### src/rtl/atr_cmd_pkg.sv
// rtl/atr_cmd_pkg.sv - shared opcodes, sync byte and FSM encodings for the command link (CMD_CHECKSUM_EN adds P_CHK)
package atr_cmd_pkg;

  localparam logic [7:0] OP_START      = 8'h01;
  localparam logic [7:0] OP_SET_CYCLES = 8'h02;
  localparam logic [7:0] OP_ABORT      = 8'h03;
  localparam logic [7:0] OP_QUERY      = 8'h04;
  localparam logic [7:0] SYNC_BYTE     = 8'hA5;

  typedef enum logic [1:0] {
    B_IDLE,
    B_START,
    B_DATA,
    B_STOP
  } bit_state_t;

  typedef enum logic [2:0] {
    P_WAIT_SYNC,
    P_OP,
    P_ARG_HI,
    P_ARG_LO,
`ifdef CMD_CHECKSUM_EN
    P_CHK,
`endif
    P_EMIT
  } parser_state_t;

  function automatic logic op_is_valid(input logic [7:0] op);
    return (op >= OP_START) && (op <= OP_QUERY);
  endfunction

endpackage

### src/rtl/uart_cmd_rx_if.sv
// rtl/uart_cmd_rx_if.sv - command valid/ready handshake between the UART parser and the sweep FSM
interface uart_cmd_rx_if;
  logic        cmd_valid;
  logic        cmd_ready;
  logic [7:0]  cmd_op;
  logic [15:0] cmd_arg;

  modport master (output cmd_valid, output cmd_op, output cmd_arg, input cmd_ready);
  modport slave  (input cmd_valid, input cmd_op, input cmd_arg, output cmd_ready);
endinterface

### src/rtl/uart_rx_byte.sv
// rtl/uart_rx_byte.sv - 8N1 byte receiver: rx synchroniser, 16x oversample tick generator and bit FSM
module uart_rx_byte
  import atr_cmd_pkg::*;
#(
  parameter int CLK_HZ = 100_000_000,
  parameter int BAUD   = 115200
) (
  input  logic       normal_clk,
  input  logic       reset,
  input  logic       rx,
  output logic       tick,
  output logic       byte_valid,
  output logic [7:0] byte_data,
  output logic       stop_err
);

  localparam int DIV   = CLK_HZ / (BAUD * 16);
  localparam int DIV_W = (DIV > 1) ? $clog2(DIV) : 1;

  logic             rx_meta, rx_sync, rx_prev, rx_fall;
  logic [DIV_W-1:0] div_cnt;
  bit_state_t       state, state_nxt;
  logic [3:0]       os_cnt, os_nxt;
  logic [2:0]       bit_idx, idx_nxt;
  logic [7:0]       shreg, sh_nxt;
  logic             valid_nxt, serr_nxt, start_det;

  // Preset high so a reset does not look like a start edge.
  always_ff @(posedge normal_clk) begin
    if (reset) begin
      rx_meta <= 1'b1;
      rx_sync <= 1'b1;
      rx_prev <= 1'b1;
    end else begin
      rx_meta <= rx;
      rx_sync <= rx_meta;
      rx_prev <= rx_sync;
    end
  end

  assign rx_fall = rx_prev & ~rx_sync;
  assign tick    = (div_cnt == DIV_W'(DIV - 1));

  always_ff @(posedge normal_clk) begin
    if (reset || start_det || tick) div_cnt <= '0;
    else                            div_cnt <= div_cnt + DIV_W'(1);
  end

  always_ff @(posedge normal_clk) begin
    if (reset) begin
      state      <= B_IDLE;
      os_cnt     <= '0;
      bit_idx    <= '0;
      shreg      <= '0;
      byte_valid <= 1'b0;
      stop_err   <= 1'b0;
    end else begin
      state      <= state_nxt;
      os_cnt     <= os_nxt;
      bit_idx    <= idx_nxt;
      shreg      <= sh_nxt;
      byte_valid <= valid_nxt;
      stop_err   <= serr_nxt;
    end
  end

  always_comb begin
    state_nxt = state;
    os_nxt    = os_cnt;
    idx_nxt   = bit_idx;
    sh_nxt    = shreg;
    valid_nxt = 1'b0;
    serr_nxt  = 1'b0;
    start_det = 1'b0;
    case (state)
      B_IDLE: begin
        if (rx_fall) begin
          start_det = 1'b1;
          os_nxt    = '0;
          state_nxt = B_START;
        end
      end
      B_START: begin
        if (tick) begin
          if (os_cnt == 4'd7) begin
            os_nxt    = '0;
            idx_nxt   = '0;
            state_nxt = rx_sync ? B_IDLE : B_DATA;
          end else begin
            os_nxt = os_cnt + 4'd1;
          end
        end
      end
      B_DATA: begin
        if (tick) begin
          os_nxt = os_cnt + 4'd1;
          if (os_cnt == 4'd15) begin
            sh_nxt = {rx_sync, shreg[7:1]};
            if (bit_idx == 3'd7) state_nxt = B_STOP;
            else                 idx_nxt   = bit_idx + 3'd1;
          end
        end
      end
      B_STOP: begin
        if (tick) begin
          os_nxt = os_cnt + 4'd1;
          if (os_cnt == 4'd15) begin
            valid_nxt = rx_sync;
            serr_nxt  = ~rx_sync;
            state_nxt = B_IDLE;
          end
        end
      end
      default: state_nxt = B_IDLE;
    endcase
  end

  assign byte_data = shreg;

endmodule

### src/rtl/uart_cmd_rx.sv
// rtl/uart_cmd_rx.sv - UART command frame parser with valid/ready output; CMD_CHECKSUM_EN adds an XOR checksum byte
module uart_cmd_rx
  import atr_cmd_pkg::*;
#(
  parameter int CLK_HZ        = 100_000_000,
  parameter int BAUD          = 115200,
  parameter int TIMEOUT_TICKS = 4096
) (
  input  logic           normal_clk,
  input  logic           reset,
  input  logic           rx,
  uart_cmd_rx_if.master  cmd,
  output logic           frame_err,
  output logic           overrun,
  output logic [7:0]     err_count
);

  localparam int GAP_W = $clog2(TIMEOUT_TICKS + 1);

  logic             tick, byte_valid, stop_err, timeout;
  logic [7:0]       byte_data;
  logic [GAP_W-1:0] gap_cnt;

  parser_state_t p_state, p_nxt;
  logic [7:0]    op_reg, op_nxt, hi_reg, hi_nxt, lo_reg, lo_nxt;
  logic          cmd_valid_r, v_nxt;
  logic [7:0]    cmd_op_r, cop_nxt;
  logic [15:0]   cmd_arg_r, carg_nxt;
  logic          err_nxt, ovr_nxt;

  uart_rx_byte #(
    .CLK_HZ (CLK_HZ),
    .BAUD   (BAUD)
  ) u_rx_byte (
    .normal_clk (normal_clk),
    .reset      (reset),
    .rx         (rx),
    .tick       (tick),
    .byte_valid (byte_valid),
    .byte_data  (byte_data),
    .stop_err   (stop_err)
  );

  // Idle gap between delivered bytes, saturating at the timeout.
  always_ff @(posedge normal_clk) begin
    if (reset || byte_valid)
      gap_cnt <= '0;
    else if (tick && gap_cnt != GAP_W'(TIMEOUT_TICKS))
      gap_cnt <= gap_cnt + GAP_W'(1);
  end

  assign timeout = (gap_cnt == GAP_W'(TIMEOUT_TICKS)) &&
                   (p_state != P_WAIT_SYNC) && (p_state != P_EMIT);

  always_ff @(posedge normal_clk) begin
    if (reset) begin
      p_state     <= P_WAIT_SYNC;
      op_reg      <= '0;
      hi_reg      <= '0;
      lo_reg      <= '0;
      cmd_valid_r <= 1'b0;
      cmd_op_r    <= '0;
      cmd_arg_r   <= '0;
      frame_err   <= 1'b0;
      overrun     <= 1'b0;
      err_count   <= '0;
    end else begin
      p_state     <= p_nxt;
      op_reg      <= op_nxt;
      hi_reg      <= hi_nxt;
      lo_reg      <= lo_nxt;
      cmd_valid_r <= v_nxt;
      cmd_op_r    <= cop_nxt;
      cmd_arg_r   <= carg_nxt;
      frame_err   <= err_nxt;
      overrun     <= ovr_nxt;
      if (err_nxt && err_count != 8'hFF) err_count <= err_count + 8'd1;
    end
  end

  always_comb begin
    p_nxt    = p_state;
    op_nxt   = op_reg;
    hi_nxt   = hi_reg;
    lo_nxt   = lo_reg;
    v_nxt    = cmd_valid_r;
    cop_nxt  = cmd_op_r;
    carg_nxt = cmd_arg_r;
    err_nxt  = 1'b0;
    ovr_nxt  = 1'b0;
    if (cmd_valid_r && cmd.cmd_ready) v_nxt = 1'b0;
    case (p_state)
      P_WAIT_SYNC: begin
        if (byte_valid && byte_data == SYNC_BYTE) p_nxt = P_OP;
      end
      P_OP: begin
        if (byte_valid) begin
          if (op_is_valid(byte_data)) begin
            op_nxt = byte_data;
            p_nxt  = P_ARG_HI;
          end else begin
            err_nxt = 1'b1;
            p_nxt   = P_WAIT_SYNC;
          end
        end
      end
      P_ARG_HI: begin
        if (byte_valid) begin
          hi_nxt = byte_data;
          p_nxt  = P_ARG_LO;
        end
      end
      P_ARG_LO: begin
        if (byte_valid) begin
          lo_nxt = byte_data;
`ifdef CMD_CHECKSUM_EN
          p_nxt  = P_CHK;
`else
          p_nxt  = P_EMIT;
`endif
        end
      end
`ifdef CMD_CHECKSUM_EN
      P_CHK: begin
        if (byte_valid) begin
          if (byte_data == (op_reg ^ hi_reg ^ lo_reg)) begin
            p_nxt = P_EMIT;
          end else begin
            err_nxt = 1'b1;
            p_nxt   = P_WAIT_SYNC;
          end
        end
      end
`endif
      P_EMIT: begin
        p_nxt = P_WAIT_SYNC;
        // A handshake this cycle frees the holding register for the new command.
        if (cmd_valid_r && !cmd.cmd_ready) begin
          ovr_nxt = 1'b1;
        end else begin
          v_nxt    = 1'b1;
          cop_nxt  = op_reg;
          carg_nxt = {hi_reg, lo_reg};
        end
      end
      default: p_nxt = P_WAIT_SYNC;
    endcase
    if (stop_err && p_state != P_EMIT) begin
      err_nxt = 1'b1;
      p_nxt   = P_WAIT_SYNC;
    end else if (timeout && !byte_valid) begin
      err_nxt = 1'b1;
      p_nxt   = P_WAIT_SYNC;
    end
  end

  assign cmd.cmd_valid = cmd_valid_r;
  assign cmd.cmd_op    = cmd_op_r;
  assign cmd.cmd_arg   = cmd_arg_r;

endmodule
### src/flat_wrapper.sv
// flat-port wrapper written by rule: the top's interface ports become plain ports
module uart_cmd_rx_flat import atr_cmd_pkg::*;
#(
  parameter int CLK_HZ        = 100_000_000,
  parameter int BAUD          = 115200,
  parameter int TIMEOUT_TICKS = 4096
)
  (normal_clk, reset, rx, frame_err, overrun, err_count, cmd_cmd_valid, cmd_cmd_op, cmd_cmd_arg, cmd_cmd_ready);
  uart_cmd_rx_if cmd_i ();
  input  logic normal_clk;
  input  logic reset;
  input  logic rx;
  output logic frame_err;
  output logic overrun;
  output logic [7:0] err_count;
  output wire logic [$bits(cmd_i.cmd_valid)-1:0] cmd_cmd_valid;
  output wire logic [$bits(cmd_i.cmd_op)-1:0] cmd_cmd_op;
  output wire logic [$bits(cmd_i.cmd_arg)-1:0] cmd_cmd_arg;
  input wire logic [$bits(cmd_i.cmd_ready)-1:0] cmd_cmd_ready;
  assign cmd_cmd_valid = cmd_i.cmd_valid;
  assign cmd_cmd_op = cmd_i.cmd_op;
  assign cmd_cmd_arg = cmd_i.cmd_arg;
  assign cmd_i.cmd_ready = cmd_cmd_ready;
  uart_cmd_rx #(.CLK_HZ(CLK_HZ), .BAUD(BAUD), .TIMEOUT_TICKS(TIMEOUT_TICKS)) u_core (.normal_clk(normal_clk), .reset(reset), .rx(rx), .cmd(cmd_i), .frame_err(frame_err), .overrun(overrun), .err_count(err_count));
endmodule
### config.mk
export PLATFORM = asap7
export DESIGN_NAME = uart_cmd_rx_flat
export DESIGN_NICKNAME = d
export VERILOG_FILES = /design/src/rtl/atr_cmd_pkg.sv /design/src/rtl/uart_cmd_rx_if.sv /design/src/rtl/uart_rx_byte.sv /design/src/rtl/uart_cmd_rx.sv /design/src/flat_wrapper.sv
export SDC_FILE = /design/constraint.sdc
export NUM_CORES = 1
export LEC_CHECK = 0
export BUFFER_PORTS_ARGS = -buffer_cell BUFx2_ASAP7_75t_R
export CAP_MARGIN = 0
export CORE_MARGIN = 1
export CORE_UTILIZATION = 61
export CORNER = BC
export CTS_BUF_LIST = BUFx2_ASAP7_75t_R BUFx4_ASAP7_75t_R BUFx8_ASAP7_75t_R
export CTS_CLUSTER_DIAMETER = 8
export DETAILED_ROUTE_END_ITERATION = 7
export GPL_ROUTABILITY_DRIVEN = 0
export PLACE_DENSITY = 0.83
export SLEW_MARGIN = 30
export SYNTH_ARGS = -nofsm -noshare
export SYNTH_HDL_FRONTEND = slang
export SYNTH_SLANG_ARGS = --single-unit
### constraint.sdc
# times in ps, capacitances in fF
create_clock -name normal_clk -period 280 [get_ports normal_clk]
set_clock_uncertainty 5 [all_clocks]
set_input_delay 56 -clock normal_clk [delete_from_list [all_inputs] [get_ports normal_clk]]
set_output_delay 56 -clock normal_clk [all_outputs]
set_load 2 [all_outputs]
# Word level (Yosys, flattened, before mapping)
# Cells that the tools add are included.
[totals]
register_bits = 103
inputBits = 4
out_inout_bits = 35
wordCells = 135
[classes]
addsub = 5
order_cmp = 2
eq_ne = 30
muxes = 38
n_bitwise = 7
n_reduce_logical = 32
[ops]
columns = ["cell", "n"]
rows = [
  ["$mux 3", 9],
  ["$mux 2", 10],
  ["$ne 2x2->1 const B", 9],
  ["$mux 4", 4],
  ["$add 13x1->13 const B", 1],
  ["$eq 13x13->1 const B", 1],
  ["$ne 13x13->1 const B", 1],
  ["$pmux 3 s4", 1],
  ["$pmux 4 s3", 1],
  ["$mux 1", 11],
  ["$logic_and 1x1->1", 10],
  ["$ne 2x1->1 const B", 5],
  ["$reduce_and 3->1", 3],
  ["$add 8x1->8 const B", 1],
  ["$eq 8x8->1 const B", 1],
  ["$ge 8x1->1 const B", 1],
  ["$le 8x3->1 const B", 1],
  ["$ne 8x8->1 const B", 1],
  ["$pmux 2 s4", 1],
  ["$reduce_and 8->1", 1],
  ["$add 6x1->6 const B", 1],
  ["$eq 3x2->1 const B", 2],
  ["$eq 3x3->1 const B", 2],
  ["$eq 6x6->1 const B", 1],
  ["23 further kinds", 35],
]

# Depth between registers and ports, before layout
[depth]
ltp_word = 8
ltp_mapped = 8
depth_no_buf = 6

# Modules after synthesis
# From an unflattened synthesis, not the netlist that was laid out.
[hier_totals]
cells_unflattened = 491
area_unflattened_um2 = 65.508
[modules_own_cells]
columns = ["module", "n_inst", "cells_per_inst", "area_each_um2", "seq_area_each_um2"]
rows = [
  ["uart_cmd_rx", 1, 335, 45.592, 21.870],
  ["uart_rx_byte", 1, 156, 19.916, 8.165],
]

# Worst setup path before layout
# No wires, ideal clock.
[synth_timing]
path_kind = "reg2reg"
startpoint = "register u_core.u_rx_byte.div_cnt[0]"
endpoint = "register u_core.gap_cnt[12]"
setup_ps = 15.0
t_arrival_ps = 210.7
t_required_ps = 260.0
setup_slack_ps = 49.3
path_stages_with_launch = 8
n_path_buf = 1
synth_period_minus_slack_ps = 230.7
cell_sequence = "DFFHQNx1 > OR2x2 > OR5x1 > BUFx2 > OR3x1 > OR4x1 > XNOR2x1 > AND2x2"
[synth_between]
elab_chain_len = 2
[synth_lines]
columns = ["item", "line", "source"]
rows = [
  ["start: declaration", "uart_rx_byte.sv:21", "logic [DIV_W-1:0] div_cnt;"],
  ["start signal: assignment", "uart_rx_byte.sv:46", "else div_cnt <= div_cnt + DIV_W'(1);"],
  ["$eq 6x6->1", "uart_rx_byte.sv:42", "assign tick = (div_cnt == DIV_W'(DIV - 1));"],
  ["$logic_and 1x1->1", "uart_cmd_rx.sv:48", "else if (tick && gap_cnt != GAP_W'(TIMEOUT_TICKS))"],
  ["end signal: assignment", "uart_cmd_rx.sv:49", "gap_cnt <= gap_cnt + GAP_W'(1);"],
  ["end: declaration", "uart_cmd_rx.sv:22", "logic [GAP_W-1:0] gap_cnt;"],
]
# Every way passes these cells.
# A chain may end at the register's enable or synchronous reset.

# Worst setup path in the final report
[layout_timing]
startpoint = "register u_core.err_count[1]"
endpoint = "register u_core.err_count[1]"
[layout_between]
elab_chain_len = 2
elab_cells_between_ends = 3
classes_between = "add/sub: 1; eq/ne: 1; reduce/logical: 1"
[layout_lines]
columns = ["item", "line", "source"]
rows = [
  ["start: declaration", "uart_cmd_rx.sv:15", "output logic [7:0] err_count"],
  ["start signal: assignment", "uart_cmd_rx.sv:77", "if (err_nxt && err_count != 8'hFF) err_count <= err_count + 8'd1;"],
  ["branches (longest 2 deep; another with $add 8x1->8)", "--", ""],
]
# Several ways; the timed one is not identified.

==> results.md <==
| Group | Item | This run |
|---|---|---|
| sta | Actual slew at the worst max-slew pin | 101 ps |
| critical path | Critical path required time | 328 ps |
| clocking | H-tree levels | 3 |
| cells and area | Number of flip-flops under the largest register name | 16 |
| logic synthesis | Sequential share of the synthesized area | 46.9% |
| cells and area | Fill count | 516 |
| placement | Worst setup slack before clock tree synthesis | 29.7 ps |
| logic synthesis | Library cells used by synthesis | 31 |
| critical path | Kind of cell adding the most delay to the critical path | simple AND/OR/NAND/NOR gates |
| route | Routed via count divided by cell count | 6.70 |
| cells and area | Net count of the finished layout | 512 |
| clocking | Clock tree from TritonCTS | done |
| sta | Final Cycle Share | 88.1% |
| critical path | Arrival time of the worst setup path | 295 ps |
| outcome | Run status | complete, no violations |
| critical path | Worst setup path category | flop to flop |
| run | Max-cap violations | 0 |
| sta | Hold Violations, Final | 0 |
| clocking | Clock-pin slew on the worst setup and hold paths | 36 ps |
| cells and area | Count of non-filler cells in the finished layout | 587 |
| cells and area | Post-route cell area | 69.0 um2 |
| logic synthesis | Mapped Cells | 479 |
| critical path | Critical Path Start | u_core.err_count[1] |
| pwr | Power density normalized to cell area | 12200 nW/um2 |
| critical path | Worst-path cell with the longest stage delay | DFFHQNx1_ASAP7_75t_R |
| sta | Min cycle time layout | 247 ps |
| cells and area | Area added between synthesis and finish | 7.84% |
| sta | Max-Slew Margin vs Limit | 68.4% |
| global route | Global-route total usage across every layer | 7.80% |
| sta | RSZ-0062 raised after global routing | no |
| clocking | Buffer count from post-CTS setup fixing | 0 |
| die | Initial standard-cell utilization of the core | 62.8% |
| clocking | Number of buffers created by CTS | 9 |
| logic synthesis | Average cell area after synthesis | 0.134 um2 |
| sta | Sum of negative setup slack | 0 ps |
| logic synthesis | Net count after synthesis | 483 |
| cells and area | Most frequent standard cell in the layout excluding fill and tap cells | DFFHQNx1_ASAP7_75t_R |
| clocking | Count of hold buffers inserted by post-cts repair | 0 |
| route | Number of DRC violations after detailed-routing iteration 0 | 131 |
| global route | Grt ovf | 0 |
| placement | Port Buffers | 38 |
| die | Floorplan die width | 12.2 um |
| pwr | Post-layout total power | 840 uW |
| sta | Slew Limit Fails | 0 |
| cells and area | Core Util, Final | 67.7% |
| min path | Hold Crit Start | rx |
| critical path | Crit. End Element | flop |
| cells and area | Fraction of layout instances using a drive strength above 1 | 30.0% |
| route | DRT Wirelength | 927 um |
| sta | Final setup vio count | 0 |
| critical path | Startpoint type of the worst setup path | flop |
| clocking | Buffer cell driving the clock tree root | BUFx2_ASAP7_75t_R |
| critical path | Crit path cell chain | OR4x2, OR5x1, AND5x1, AOI211x1, BUFx3, OAI21x1, OA211x2 |
| pwr | Leakage component of the power | 44.7 nW |
| critical path | Critical path buffers and inverters | 1 |
| clocking | CTS Buffer Depth | 2 |
| route | Wire length per cell | 1.58 um |
| logic synthesis | Synthesized area | 64.0 um2 |
| die | Total number of placement rows | 37 |
| clocking | Sinks on Clock Net | 103 |
| cells and area | Count of inserted antenna diode cells | 0 |
| critical path | Top fanout value on the critical path | 7 |
| cells and area | Leading cell types in the layout, fill and taps excluded | DFFHQNx1_ASAP7_75t_R, NAND2x1_ASAP7_75t_R, INVx1_ASAP7_75t_R |
| route | TritonRoute pass-1 iters | 4 |
| route | DRC violation count after routing | 0 |
| clocking | Post-CTS Resized | 0 |
| die | Core Box Area | 102 um2 |
| die | Vert. Die Dim | 12.2 um |
| logic synthesis | Number of synthesis warnings | 1 |
| route | Via total after detailed routing | 3934 |
| pwr | Peak supply drop | 0.00509 V |
| global route | First-pass GRT wire length | 1.57 mm |
| clocking | Clock insertion delay at the later pin of the skew report | 52 ps |
| logic synthesis | Total of flip-flops plus latches after synthesis | 103 |
| min path | Worst Hold Class | input pin to flop |
| sta | Maximum frequency from static timing analysis | 4050 MHz |
| global route | Vias in the first global route | 3694 |
| sta | Setup slack after layout | 33.2 ps |
| placement | Number of instances in the placed design | 571 |
| global route | Pin count of the biggest net entering global routing | 67 |
| sta | Fin Hold WS | 9.55 ps |
| placement | Detail Placement HPWL | 663 um |
| route | Count of nets left with antenna violations after detail routing | 0 |
| placement | Area after detailed placement | 67.5 um2 |
| die | IO Count | 39 |
| die | Area enclosed by the die boundary | 150 um2 |
| critical path | RR Startpoint | u_core.err_count[1] |
| critical path | Critical path's largest stage delay | 53 ps |
==> worst paths after layout <==
kind                              end  slack [ps]  depth (start not counted)
max               u_core.err_count[1]          33                          7
min          u_core.u_rx_byte.rx_meta          10                          2
max reg2reg       u_core.err_count[1]          33                          7
min reg2reg  u_core.u_rx_byte.rx_sync          25                          1
==> power breakdown <==
| part | internal (mW) | switching (mW) |
|---|---|---|
| Combinational | 0.00818 | 0.0141 |
| Sequential | 0.554 | 0.00378 |
| Clock | 0.0650 | 0.195 |
==> synthesized netlist by cell type (all sizes together) <==
cell type  number  area share [%]
AND2           11             1.5
NOR3            5             1.3
AOI211          2            0.55
AND4            8             1.3
BUF            26             3.2
INV            65             4.4
OR5             5            0.91
DFFHQN        103              47
OAI21          15             2.7
AO221           1            0.23
NOR2           16             2.3
AOI21           6             1.1
OR2            11             1.5
XNOR2           2            0.52
OR3            21             3.0
NAND2          67             9.2
XOR2            4             1.0
AO21            9             1.2
AO22            1            0.21
OA211          58              11
NAND3           1            0.25
AND3           24             3.3
OA21            5            0.80
AND5            2            0.36
OR4            11             1.8
==> final cells by class <==
cell class / count / area (um2) / area share [%]
Clock buffer: 10 / 0.729 / 1.06
Sequential cell: 103 / 30.0 / 43.5
Timing Repair Buffer: 44 / 3.41 / 4.94
Inverter: 65 / 2.84 / 4.12
Clock inverter: 6 / 0.758 / 1.10
Tap cell: 74 / 2.16 / 3.13
Multi-Input combinational cell: 285 / 29.1 / 42.1
==> metal layers <==
metal | wire length (um) | GRT usage, % | up-vias
M1 | - | - | 1676
M2 | 371 | 17.0 | 2079
M3 | 462 | 16.0 | 146
M4 | 66 | 2.41 | 33
M5 | 26 | 2.63 | 0
M6 | 0 | 0 | 0
M7 | 0 | 0 | -
==> logic make-up (layout without fill, tap and decap cells) <==
logic type / after synthesis / after routing / synth area share (%)
AND/OR/NAND/NOR: 182 / 182 / 26.5
AO/OA/AOI/OAI: 97 / 97 / 17.4
XOR/XNOR: 6 / 6 / 1.53
buffers and inverters: 91 / 125 / 7.63
flip-flops: 103 / 103 / 46.9
==> worst reg2reg max path: stages (launching register included) <==
cell and delay [ps]:
DFFHQNx1_ASAP7_75t_R 53, OR4x2_ASAP7_75t_R 43, OR5x1_ASAP7_75t_R 41, AND5x1_ASAP7_75t_R 24, AOI211x1_ASAP7_75t_R 22, BUFx3_ASAP7_75t_R 25, OAI21x1_ASAP7_75t_R 8, OA211x2_ASAP7_75t_R 27
No activity file was read; power rests on OpenSTA's default activity.
